$ cat src/rtl/spi_reg_bank_pkg.sv
// Shared types and helpers for the SPI register bank.
package spi_reg_bank_pkg;

    typedef enum logic [1:0] {
        IDLE      = 2'd0,
        CMD       = 2'd1,
        DATA      = 2'd2,
        WAIT_HIGH = 2'd3
    } state_t;

    localparam logic RW_WRITE = 1'b1;
    localparam logic RW_READ  = 1'b0;

    function automatic int frame_w(input int addr_w, input int data_w);
        return 1 + addr_w + data_w;
    endfunction

endpackage

$ cat src/rtl/spi_sync_edge.sv
// Multi-flop synchroniser for one asynchronous pin, with rise/fall detect.
module spi_sync_edge #(
    parameter int   SYNC_STAGES = 2,
    parameter logic RESET_LEVEL = 1'b0
) (
    input  logic clk,
    input  logic rst,
    input  logic din,
    output logic level,
    output logic rise,
    output logic fall
);

    logic [SYNC_STAGES-1:0] sync_q;
    logic [SYNC_STAGES-1:0] warm_q;

    // Edges stay masked until the chain has refilled after reset, so a pin
    // that differs from RESET_LEVEL at release does not look like an edge.
    always_ff @(posedge clk) begin
        if (rst) begin
            sync_q <= {SYNC_STAGES{RESET_LEVEL}};
            warm_q <= '0;
        end else begin
            sync_q <= {sync_q[SYNC_STAGES-2:0], din};
            warm_q <= {warm_q[SYNC_STAGES-2:0], 1'b1};
        end
    end

    assign level = sync_q[SYNC_STAGES-1];
    assign rise  = warm_q[SYNC_STAGES-1] &  sync_q[SYNC_STAGES-2] & ~sync_q[SYNC_STAGES-1];
    assign fall  = warm_q[SYNC_STAGES-1] & ~sync_q[SYNC_STAGES-2] &  sync_q[SYNC_STAGES-1];

endmodule

$ cat src/rtl/spi_reg_bank.sv
// Mode-0 SPI target exposing NUM_REGS x DATA_W registers with in-frame read-back.
module spi_reg_bank
    import spi_reg_bank_pkg::*;
#(
    parameter int                NUM_REGS    = 8,
    parameter int                DATA_W      = 8,
    parameter int                ADDR_W      = 7,
    parameter int                SYNC_STAGES = 2,
    parameter logic [DATA_W-1:0] RESET_VAL   = '0
) (
    input  logic                         clk,
    input  logic                         rst,
    input  logic                         COPI,
    input  logic                         SCLK,
    input  logic                         nCS,
    output logic                         CIPO,
    output logic                         cipo_oe,
    output logic [NUM_REGS*DATA_W-1:0]   regs_flat,
    output logic                         wr_strobe,
    output logic [ADDR_W-1:0]            wr_addr,
    output logic                         frame_err
);

    localparam int FW  = frame_w(ADDR_W, DATA_W);
    localparam int BCW = $clog2(FW + 2);
    localparam logic [BCW-1:0]  CNT_CMD  = BCW'(ADDR_W);
    localparam logic [BCW-1:0]  CNT_FULL = BCW'(FW);
    localparam logic [BCW-1:0]  CNT_SAT  = BCW'(FW + 1);
    localparam logic [ADDR_W:0] NREGS    = (ADDR_W+1)'(NUM_REGS);

    logic copi_s, copi_rise, copi_fall;
    logic sclk_s, sclk_rise, sclk_fall;
    logic ncs_s, ncs_rise, ncs_fall;
    logic unused_edges;

    spi_sync_edge #(.SYNC_STAGES(SYNC_STAGES), .RESET_LEVEL(1'b0)) u_copi (
        .clk(clk), .rst(rst), .din(COPI), .level(copi_s), .rise(copi_rise), .fall(copi_fall));
    spi_sync_edge #(.SYNC_STAGES(SYNC_STAGES), .RESET_LEVEL(1'b0)) u_sclk (
        .clk(clk), .rst(rst), .din(SCLK), .level(sclk_s), .rise(sclk_rise), .fall(sclk_fall));
    spi_sync_edge #(.SYNC_STAGES(SYNC_STAGES), .RESET_LEVEL(1'b1)) u_ncs (
        .clk(clk), .rst(rst), .din(nCS), .level(ncs_s), .rise(ncs_rise), .fall(ncs_fall));

    assign unused_edges = ^{copi_rise, copi_fall, sclk_s};

    state_t                        state, state_nx;
    logic [BCW-1:0]                bit_cnt;
    logic [FW-1:0]                 shift_reg;
    logic [DATA_W-1:0]             shadow;
    logic [NUM_REGS-1:0][DATA_W-1:0] regs;
    logic                          cipo_q;

    logic frame_start, cnt_en, shift_en, cmd_done, tx_shift, frame_end;

    always_ff @(posedge clk) begin
        if (rst) state <= IDLE;
        else     state <= state_nx;
    end

    always_comb begin
        state_nx = state;
        case (state)
            IDLE:      if (ncs_fall) state_nx = CMD;
            CMD:       if (ncs_rise) state_nx = IDLE;
                       else if (sclk_rise && bit_cnt == CNT_CMD) state_nx = DATA;
            DATA:      if (ncs_rise) state_nx = IDLE;
                       else if (sclk_rise && bit_cnt == CNT_FULL) state_nx = WAIT_HIGH;
            WAIT_HIGH: if (ncs_rise) state_nx = IDLE;
            default:   state_nx = IDLE;
        endcase
    end

    always_comb begin
        frame_start = (state == IDLE) && ncs_fall;
        frame_end   = (state != IDLE) && ncs_rise;
        cnt_en      = (state != IDLE) && sclk_rise && !ncs_rise && (bit_cnt != CNT_SAT);
        shift_en    = ((state == CMD) || (state == DATA)) && sclk_rise && !ncs_rise
                      && (bit_cnt < CNT_FULL);
        cmd_done    = (state == CMD) && sclk_rise && !ncs_rise && (bit_cnt == CNT_CMD);
        tx_shift    = (state == DATA) && sclk_fall && !ncs_rise;
    end

    // Command word as it stands once the last address bit is sampled.
    logic [ADDR_W:0]   cmd_next;
    logic [DATA_W-1:0] rd_val;
    assign cmd_next = {shift_reg[ADDR_W-1:0], copi_s};

    always_comb begin
        rd_val = '0;
        if (cmd_next[ADDR_W] == RW_READ) begin
            for (int i = 0; i < NUM_REGS; i++)
                if (cmd_next[ADDR_W-1:0] == ADDR_W'(i)) rd_val = regs[i];
        end
    end

    logic              fr_rw, fr_full, fr_in_range, wr_ok;
    logic [ADDR_W-1:0] fr_addr;
    logic [DATA_W-1:0] fr_data;
    assign fr_rw       = shift_reg[FW-1];
    assign fr_addr     = shift_reg[FW-2 -: ADDR_W];
    assign fr_data     = shift_reg[DATA_W-1:0];
    assign fr_full     = (bit_cnt == CNT_FULL);
    assign fr_in_range = ({1'b0, fr_addr} < NREGS);
    assign wr_ok       = frame_end && fr_full && fr_in_range && (fr_rw == RW_WRITE);

    always_ff @(posedge clk) begin
        if (rst) begin
            bit_cnt   <= '0;
            shift_reg <= '0;
            shadow    <= '0;
            cipo_q    <= 1'b0;
            wr_strobe <= 1'b0;
            frame_err <= 1'b0;
            wr_addr   <= '0;
            regs      <= {NUM_REGS{RESET_VAL}};
        end else begin
            wr_strobe <= 1'b0;
            frame_err <= 1'b0;
            if (frame_start) begin
                bit_cnt   <= '0;
                shift_reg <= '0;
                shadow    <= '0;
            end
            if (cnt_en)   bit_cnt   <= bit_cnt + BCW'(1);
            if (shift_en) shift_reg <= {shift_reg[FW-2:0], copi_s};
            if (cmd_done)      shadow <= rd_val;
            else if (tx_shift) shadow <= shadow << 1;
            // Read data runs out once all DATA_W bits have been presented.
            if (tx_shift)           cipo_q <= (bit_cnt < CNT_FULL) ? shadow[DATA_W-1] : 1'b0;
            else if (state != DATA) cipo_q <= 1'b0;
            if (frame_end) begin
                wr_strobe <= wr_ok;
                frame_err <= !fr_full || !fr_in_range;
            end
            if (wr_ok) wr_addr <= fr_addr;
            for (int i = 0; i < NUM_REGS; i++)
                if (wr_ok && fr_addr == ADDR_W'(i)) regs[i] <= fr_data;
        end
    end

    assign CIPO      = cipo_q;
    assign cipo_oe   = ~ncs_s;
    assign regs_flat = regs;

endmodule

$ cat config.mk
export PLATFORM = asap7
export DESIGN_NAME = spi_reg_bank
export DESIGN_NICKNAME = d
export VERILOG_FILES = /design/src/rtl/spi_reg_bank_pkg.sv /design/src/rtl/spi_sync_edge.sv /design/src/rtl/spi_reg_bank.sv
export SDC_FILE = /design/constraint.sdc
export NUM_CORES = 1
export LEC_CHECK = 0
export BUFFER_PORTS_ARGS = -buffer_cell BUFx2_ASAP7_75t_R
export CAP_MARGIN = 20
export CORE_UTILIZATION = 53
export CORNER = WC
export DETAILED_ROUTE_END_ITERATION = 10
export GPL_ROUTABILITY_DRIVEN = 0
export HOLD_SLACK_MARGIN = 5.0
export PLACE_DENSITY = 0.84
export SYNTH_ARGS = -nofsm -noshare
export SYNTH_HDL_FRONTEND = slang
export SYNTH_HIERARCHICAL = 1
export SYNTH_MINIMUM_KEEP_SIZE = 0
export SYNTH_SLANG_ARGS = --single-unit
$ cat constraint.sdc
# times in ps, capacitances in fF
create_clock -name clk -period 470 [get_ports clk]
set_input_delay 47 -clock clk [delete_from_list [all_inputs] [get_ports clk]]
set_output_delay 47 -clock clk [all_outputs]
set_load 10 [all_outputs]
# ---- Word level (Yosys, flattened, before mapping)
# Cells that the tools add are included.
dict set report totals {
  ram_bits 0
  mem_bits_ro 0
  latchBits 0
  out_inout_bits 75
  in_bits 5
  word_cells 133
  mem_count 0
  regBits 115
}
dict set report classes {
  multipliers 0
  reduce_logical 41
  div_mod_pow 0
  bitwise_logic 13
  n_mux 28
  n_eq_ne 25
  magnitude_cmp 2
  addsub 1
  shifts 0
}
# operator n
set op_table {}
lappend op_table {{8-bit 2-to-1 mux} 12}
lappend op_table {{7-bit by 3-bit equality test with 1-bit output, second input constant} 8}
lappend op_table {{16-bit 2-to-1 mux} 2}
lappend op_table {{7-bit by 2-bit equality test with 1-bit output, second input constant} 4}
lappend op_table {{1-bit logical AND} 26}
lappend op_table {{7-bit by 1-bit equality test with 1-bit output, second input constant} 2}
lappend op_table {{7-bit logical NOT} 2}
lappend op_table {{2-bit 2-to-1 mux} 6}
lappend op_table {{5-bit 2-to-1 mux} 2}
lappend op_table {{1-bit AND} 8}
lappend op_table {{2-bit case mux with 4 select lines} 1}
lappend op_table {{2-bit nonzero test} 4}
lappend op_table {{7-bit by 4-bit < comparator with 1-bit output, second input constant} 1}
lappend op_table {{2-bit != test, second input constant} 3}
lappend op_table {{3-bit != test, second input constant} 2}
lappend op_table {{5-bit by 1-bit adder with 5-bit output, second input constant} 1}
lappend op_table {{5-bit by 3-bit equality test with 1-bit output, second input constant} 1}
lappend op_table {{5-bit equality test, second input constant} 1}
lappend op_table {{5-bit < comparator, second input constant} 1}
lappend op_table {{1-bit 2-to-1 mux} 5}
lappend op_table {{5-bit != test, second input constant} 1}
lappend op_table {{1-bit NOT} 5}
lappend op_table {{2-bit equality test, second input constant} 2}
lappend op_table {{4-bit AND reduction} 1}
lappend op_table {{6 further kinds} 9}

# ---- Depth between registers and ports, before layout
# Gate-level depths: netlist (run 1).
dict set report logic_depth {
  word_depth 11
  ltp_mapped 10
  mapped_depth_nobuf 7
}

# ---- By module
# The synthesis (run 1) kept the hierarchy.
# mod instances area_each_um2 cells_per_inst seq_area_each_um2
set modules_own_cells {}
lappend modules_own_cells {spi_reg_bank 1 84.025 697 30.618}
lappend modules_own_cells {{spi_sync_edge (u_copi ...)} 2 1.866 13 1.166}
lappend modules_own_cells {{spi_sync_edge (u_ncs)} 1 1.852 13 1.166}

# ---- Worst setup path after synthesis (run 1)
# No wires, ideal clock.
dict set report synth_path {
  path_kind {register -> register}
  startpoint {reg u_ncs.sync_q[0]}
  endpoint {reg regs (netlist bit regs_flat[33])}
  t_arrival_ps 446.5
  path_stages_with_launch 10
  slack_ps -4.1
  path_buffers 3
  period_less_slack_ps 474.1
  setup_ps 27.6
  t_required_ps 442.4
  path_cell_list {DFFHQNx1 > INVx1 > AND3x1 > AND3x1 > BUFx8 > AND5x1 > BUFx6f > OR2x2 > OA211x2 > BUFx2}
}
dict set report synth_via {
  elab_chain_cells 7
}
# item line
set synth_rtl {}
lappend synth_rtl {{from (decl)} spi_sync_edge.sv:14} ;# logic [SYNC_STAGES-1:0] sync_q;
lappend synth_rtl {{from (signal assigned)} spi_sync_edge.sv:21} ;# sync_q <= {SYNC_STAGES{RESET_LEVEL}};
lappend synth_rtl {{from (signal assigned)} spi_sync_edge.sv:24} ;# sync_q <= {sync_q[SYNC_STAGES-2:0], din};
lappend synth_rtl {{1-bit AND (2 in series)} spi_sync_edge.sv:30} ;# assign rise = warm_q[SYNC_STAGES-1] & sync_q[SYNC_STAGES-2] & ~sync_q[SYNC_STAGES-1];
lappend synth_rtl {{via ncs_rise} spi_reg_bank.sv:33} ;# logic ncs_s, ncs_rise, ncs_fall;
lappend synth_rtl {{1-bit logical AND} spi_reg_bank.sv:74} ;# frame_end = (state != IDLE) && ncs_rise;
lappend synth_rtl {{1-bit logical AND (3 in series)} spi_reg_bank.sv:103} ;# assign wr_ok = frame_end && fr_full && fr_in_range && (fr_rw == RW_WRITE);
lappend synth_rtl {{1-bit logical AND} spi_reg_bank.sv:136} ;# if (wr_ok && fr_addr == ADDR_W'(i)) regs[i] <= fr_data;
lappend synth_rtl {{to (signal assigned)} spi_reg_bank.sv:114} ;# regs <= {NUM_REGS{RESET_VAL}};
lappend synth_rtl {{to (signal, indexed assignment)} spi_reg_bank.sv:136}
lappend synth_rtl {{to (decl)} spi_reg_bank.sv:49} ;# logic [NUM_REGS-1:0][DATA_W-1:0] regs;
# The timed path passes the listed nets, and every way through them passes these cells.
# A chain may end at the register's enable or synchronous reset.

# ---- Worst setup path in the final report (run 1)
dict set report layout_path {
  startpoint {reg shift_reg[11]}
  endpoint {reg regs (netlist bit regs_flat[17])}
}
dict set report layout_via {
  elab_chain_cells 4
  word_cells_on_any_way 5
  cone_classes {order compare (1); eq/ne (1); reduce/logical (3)}
}
# item line
set layout_rtl {}
lappend layout_rtl {{from (decl)} spi_reg_bank.sv:47} ;# logic [FW-1:0] shift_reg;
lappend layout_rtl {{from (signal assigned)} spi_reg_bank.sv:124} ;# if (shift_en) shift_reg <= {shift_reg[FW-2:0], copi_s};
lappend layout_rtl {{7-bit by 4-bit < comparator with 1-bit output} spi_reg_bank.sv:102} ;# assign fr_in_range = ({1'b0, fr_addr} < NREGS);
lappend layout_rtl {{1-bit logical AND (2 in series)} spi_reg_bank.sv:103}
lappend layout_rtl {{1-bit logical AND (*)} spi_reg_bank.sv:136}
# Mark *: on every way between the ends. The rest lies on a longest branch, timed or not.

==> results of run 1 <==
==> power by group through the flow <==
| stage | Sequential, mW | Combinational [mW] | Clock [mW] |
|---|---|---|---|
| after floorplan | 0.241 | 0.0343 | 0 |
| after global placement | 0.243 | 0.0362 | 0 |
| after detailed placement | 0.243 | 0.0370 | 0 |
| after CTS | 0.235 | 0.0382 | 0.240 |
| after global routing | 0.235 | 0.0399 | 0.248 |
| final | 0.235 | 0.0386 | 0.239 |
==> how the worst max path moves through the flow <==
| stage | endpoint | slack [ps] |
|---|---|---|
| 2_1_floorplan | regs_flat[33] | 7 |
| 3_3_place_gp | regs_flat[19] | 20 |
| 3_5_place_dp | regs_flat[17] | 9 |
| 4_1_cts | regs_flat[17] | 0.7 |
| 5_1_grt | regs_flat[17] | -1 |
| 6_report | regs_flat[17] | 5 |
==> per-stage QoR <==
stage | hold slack, ps | setup TNS [ps] | power [mW] | area, um2 | worst slack [ps]
2_1_floorplan | 35.3 | 0 | 0.275 | 88.7 | 6.84
3_3_place_gp | 71.9 | 0 | 0.279 | 90.7 | 20.3
3_5_place_dp | 72.5 | 0 | 0.280 | 90.7 | 8.71
4_1_cts | 6.83 | 0 | 0.513 | 96.2 | 0.661
5_1_grt | 6.07 | -3.19 | 0.523 | 96.7 | -1.41
6_report | 10.6 | 0 | 0.513 | 96.7 | 4.57
==> critical path, stage by stage, from the launching register on <==
cell	delay [ps]
DFFHQNx1	86
AND4x2	64
AND5x2	76
BUFx2	52
AND4x2	59
BUFx6f	39
NAND2x1	18
OA211x2	54
==> layer usage <==
metal	part of all wire [%]	global-route usage, %
M3	51	21.1
M2	33	22.5
M5	3.0	3.31
M7	0	0
M6	0	0
M4	13	3.18
==> layout make-up <==
cell class              instances  area share, %
flip-flops and latches        115           34.7
repair buffers                130           10.2
inverters                     114           5.42
well taps                      94           2.84
multi-input cells             389           41.9
clock inverters                 3          0.226
clock buffers                  27           4.65
==> timing repair <==
action                     4_1_cts  5_1_grt
hold endpoints to repair         7        0
setup buffers                    0        2
hold buffers                    10        0
gates resized for setup          0        3
setup endpoints to repair        0       27
==> results.cfg, run 1 <==
[outcome]
outcome = completed

[sta]
timing_worst_slew_pin_value_ps = 243
fmaxAchievable_mhz = 2150
setup_viol_count_final = 0
finClkSkew_ps = 7.11
timing_max_transition_violations_final = 0
period_utilization_pct = 99.0
final-hold-violation-count = 0
slew_headroom_pct = 24.1
final.min_clock_period_ps = 465

[clock_network]
cts_root_buffer = BUFx4
clock_tree.htree_level_count = 4
cts.sinks = 115
clk_path_buf_depth = 2
clk_pin_slew_worst_paths_ps = 20
tritoncts_buffers = 17
clkLatencyLatePin_ps = 122
tritoncts = done

[worst_setup_path]
worst_r2r_startpoint = shift_reg[11]
worst_setup_startpoint = shift_reg[11]
endpoint_kind = flop
critical_path_required_ps = 581
ff2ff_setup_slack_ps = 5
timing.setup.critical_path_class = reg2reg
worst-path-max-fanout = 16
critical_path_arrival_ps = 577
worstReg2RegEnd = regs_flat[17]
ff2ff_path_depth = 7
startpoint_type = flop

[yosys]
synthesis.area_per_instance_um2 = 0.122
yosysWarningCount = 35
syn-cell-area_um2 = 88.7
synth.net_count = 734
synth_cells = 729

[global_routing]
grt_start_max_net_pins = 68
wire_length_of_the_first_global_routing_pass_um = 2950
first_global_vias = 5940
grt_use_total_pct = 10.3
gr-total-overflow = 0

[final_layout]
largest_register_ffs = 64
finalCoreUtilization_pct = 59.0
final_common_cell = BUFx2
fraction_of_final_layout_cells_with_drive_strength_greater_than_1_pct = 40.0
antennaDiodeCount = 0
multi_input_comb_area_um2 = 40.5
ff_latch_area_um2 = 33.5
nets = 772
layout_filler_cell_count = 762
syn_to_final_growth_pct = 9.01
mostFrequentLayoutCells = 124 x BUFx2, 115 x DFFHQNx1, 106 x INVx1, 66 x OA211x2, 52 x NAND2x1
finalNonFillerCells = 872

[die]
floorplan.initialDensity_pct = 54.1
die_width_um = 14.9
floorplan.die_area_um2 = 223
core_area_um2 = 164
fp-row-count = 47
fp.dieH_um = 14.9
num_io_pins = 80

[pwr]
portion_of_total_power_attributed_to_sequential_cells_pct = 45.9
power_density_nw_per_um2 = 5310
cellLeakagePower_nw = 1410
clkPwrFrac_pct = 46.6
switching_share_pct = 21.8
cell_int_power_uw = 400
p_sw_uw = 112
irDropWorstVdd_uv = 1730
comb_power_share_pct = 7.5

[drt]
avgRoutedWirePerCell_um = 2.19
routedLengthm2_um = 629
wl_m3_um = 974
wl_m4_um = 248
drt_pre_antenna_iters = 4
final_antenna_net_count = 0
via_cell_ratio = 7.50
drtIter0Drc = 179
dr_total_vias = 6537
drt_drc_violations_left = 0
route.final.wire_length_um = 1910

[flow_run]
drv_cap = 0

[hold_path]
worstHoldEndpoint = wr_addr[3]
worstHoldStart = rst
holdPathStages = 5
hp-class = in2reg

[placement]
place_hpwl_um = 1380
place.port_buffers = 79
place.detailed.instances = 830
Power figures use the tool's default switching activity.
==> inputs of run 2 (changes only) <==
--- a/config.mk
+++ b/config.mk
@@ -5,14 +5,15 @@
 export SDC_FILE = /design/constraint.sdc
 export NUM_CORES = 1
 export LEC_CHECK = 0
+export ABC_AREA = 1
 export BUFFER_PORTS_ARGS = -buffer_cell BUFx2_ASAP7_75t_R
 export CAP_MARGIN = 20
-export CORE_UTILIZATION = 53
+export CORE_UTILIZATION = 50
 export CORNER = WC
 export DETAILED_ROUTE_END_ITERATION = 10
 export GPL_ROUTABILITY_DRIVEN = 0
 export HOLD_SLACK_MARGIN = 5.0
-export PLACE_DENSITY = 0.84
+export PLACE_DENSITY = 0.8
 export SYNTH_ARGS = -nofsm -noshare
 export SYNTH_HDL_FRONTEND = slang
 export SYNTH_HIERARCHICAL = 1
==> results.cfg, run 2 <==
[outcome]
outcome = completed

[drt]
drtIter0Drc = 188
routedLengthm2_um = 730
via_cell_ratio = 6.98
drt_drc_violations_left = 0
avgRoutedWirePerCell_um = 1.98
dr_total_vias = 6806
final_antenna_net_count = 0
route.final.wire_length_um = 1930
wl_m3_um = 951
wl_m4_um = 193
drt_pre_antenna_iters = 4

[worst_setup_path]
worstReg2RegEnd = regs_flat[22]
timing.setup.critical_path_class = reg2reg
worst_r2r_startpoint = u_ncs/sync_q[1]
worst_setup_startpoint = u_ncs/sync_q[1]
critical_path_required_ps = 561
ff2ff_path_depth = 9
worstSetupEndpoint = regs_flat[22]
critical_path_arrival_ps = 543
worst-path-max-fanout = 48
ff2ff_setup_slack_ps = 18
endpoint_kind = flop
startpoint_type = flop

[clock_network]
clk_pin_slew_worst_paths_ps = 21
tritoncts_buffers = 17
cts.sinks = 115
clk_path_buf_depth = 2
tritoncts = done
clock_tree.htree_level_count = 4
cts_root_buffer = BUFx4
clkLatencyLatePin_ps = 123
cts_post_setup_buffers_inserted = 0

[pwr]
irDropWorstVdd_uv = 2070
p_sw_uw = 128
clkPwrFrac_pct = 53.6
cellLeakagePower_nw = 1530
portion_of_total_power_attributed_to_sequential_cells_pct = 39.9
power_density_nw_per_um2 = 5350
comb_power_share_pct = 6.5
switching_share_pct = 21.8
cell_int_power_uw = 457

[sta]
setup-tns-final_ps = 0
final-hold-violation-count = 0
timing_max_transition_violations_final = 0
finClkSkew_ps = 8.24
rsz0062_at_grt = false
slew_headroom_pct = 15.2
setup_viol_count_final = 0
period_utilization_pct = 96.2
timing_worst_slew_pin_value_ps = 271
final.min_clock_period_ps = 452
fmaxAchievable_mhz = 2210

[yosys]
synthesis.area_per_instance_um2 = 0.125
synth.net_count = 772
synth_cells = 767
yosysWarningCount = 35
syn-cell-area_um2 = 95.6

[global_routing]
wire_length_of_the_first_global_routing_pass_um = 3050
first_global_vias = 5982
grt_start_max_net_pins = 65
grt_use_total_pct = 9.63
gr-total-overflow = 0

[placement]
place_hpwl_um = 1420
place.port_buffers = 79
place.detailed.instances = 932
post_dp_cell_area_um2 = 102

[final_layout]
finalNonFillerCells = 975
layout_filler_cell_count = 938
final_common_cell = BUFx2
largest_register_ffs = 64
antennaDiodeCount = 0
mostFrequentLayoutCells = 120 x BUFx2, 115 x DFFHQNx1, 108 x INVx1, 90 x AOI21x1, 59 x NAND2x1
finalCoreUtilization_pct = 59.0
nets = 867
fraction_of_final_layout_cells_with_drive_strength_greater_than_1_pct = 27.7
final_design_area_no_fill_um2 = 110
syn_to_final_growth_pct = 14.6

[die]
die_width_um = 15.8
floorplan.initialDensity_pct = 51.5
num_io_pins = 80
fp.dieH_um = 15.8
fp-row-count = 50
core_area_um2 = 186
floorplan.die_area_um2 = 251

[hold_path]
hp-class = in2reg

[flow_run]
drv_cap = 0
[run 2: changes by cell type in the layout (fill, tap and decap cells not counted), moves of 11 or more]
cell | before | now
AOI21x1 | 19 | 90
OA211x2 | 66 | 1
OAI21x1 | 4 | 41
NAND3x1 | 3 | 35
AND3x1 | 19 | 44
AND2x2 | 22 | 10
AO221x1 | 12 | 0
NOR2x1 | 28 | 40
OR3x1 | 46 | 57
[run 2: layer usage]
metal	part of all wire (%)	vias up	global-route usage, %
M4	10	64	2.51
M5	2.8	0	2.59
M1	-	2690	-
M7	0	-	0
M3	49	398	19.2
M6	0	0	0
M2	38	3654	22.5
[run 2: how the worst min path moves through the flow]
| stage | cells after the start | endpoint | from |
|---|---|---|---|
| finish | 6 | state[1] | rst |
| floorplan | 1 | u_sclk/warm_q[0] | rst |
| detailed placement | 1 | u_copi/sync_q[1] | u_copi/sync_q[0] |
| global route | 6 | state[0] | rst |
| CTS | 4 | u_copi/sync_q[0] | COPI |
| global placement | 1 | u_sclk/warm_q[1] | u_sclk/warm_q[0] |
[run 2: power groups by stage]
stage | logic, mW | clock network (mW) | registers [mW]
after floorplan | 0.0301 | 0 | 0.243
after global placement | 0.0364 | 0 | 0.242
after detailed placement | 0.0365 | 0 | 0.242
after CTS | 0.0377 | 0.315 | 0.234
after global routing | 0.0395 | 0.324 | 0.234
final | 0.0380 | 0.315 | 0.234
[run 2: layout make-up]
type	count	area, um2	share of cell area (%)
clock buffer	26	5.88	5.36
tap	100	2.92	2.66
timing repair buffer	126	9.75	8.90
inverter	126	5.98	5.45
multi-input combinational	476	51.1	46.6
sequential	115	33.5	30.6
clock inverter	6	0.525	0.479
[run 2: metrics by stage]
step	power [mW]	setup slack (ps)	hold WS, ps
floorplan	0.273	33.6	35.1
global placement	0.278	24.4	71.9
detailed placement	0.278	16.7	72.0
CTS	0.587	8.28	5.12
global route	0.598	2.21	22.1
finish	0.587	17.8	26.4
[run 2: worst max-delay path: stages, from the launching register on]
cell and delay (ps):
DFFHQNx1 94, INVx4 21, NOR3x2 26, INVx1 30, OR3x1 52, INVx2 19
NAND2x2 21, BUFx6f 54, OR3x1 64, AOI21x1 19
[run 2: what timing repair did]
item	CTS	global route
endpoints found under the hold margin	7	2
gates resized for setup	0	3
endpoints found under the setup margin	0	10
hold buffers	9	2
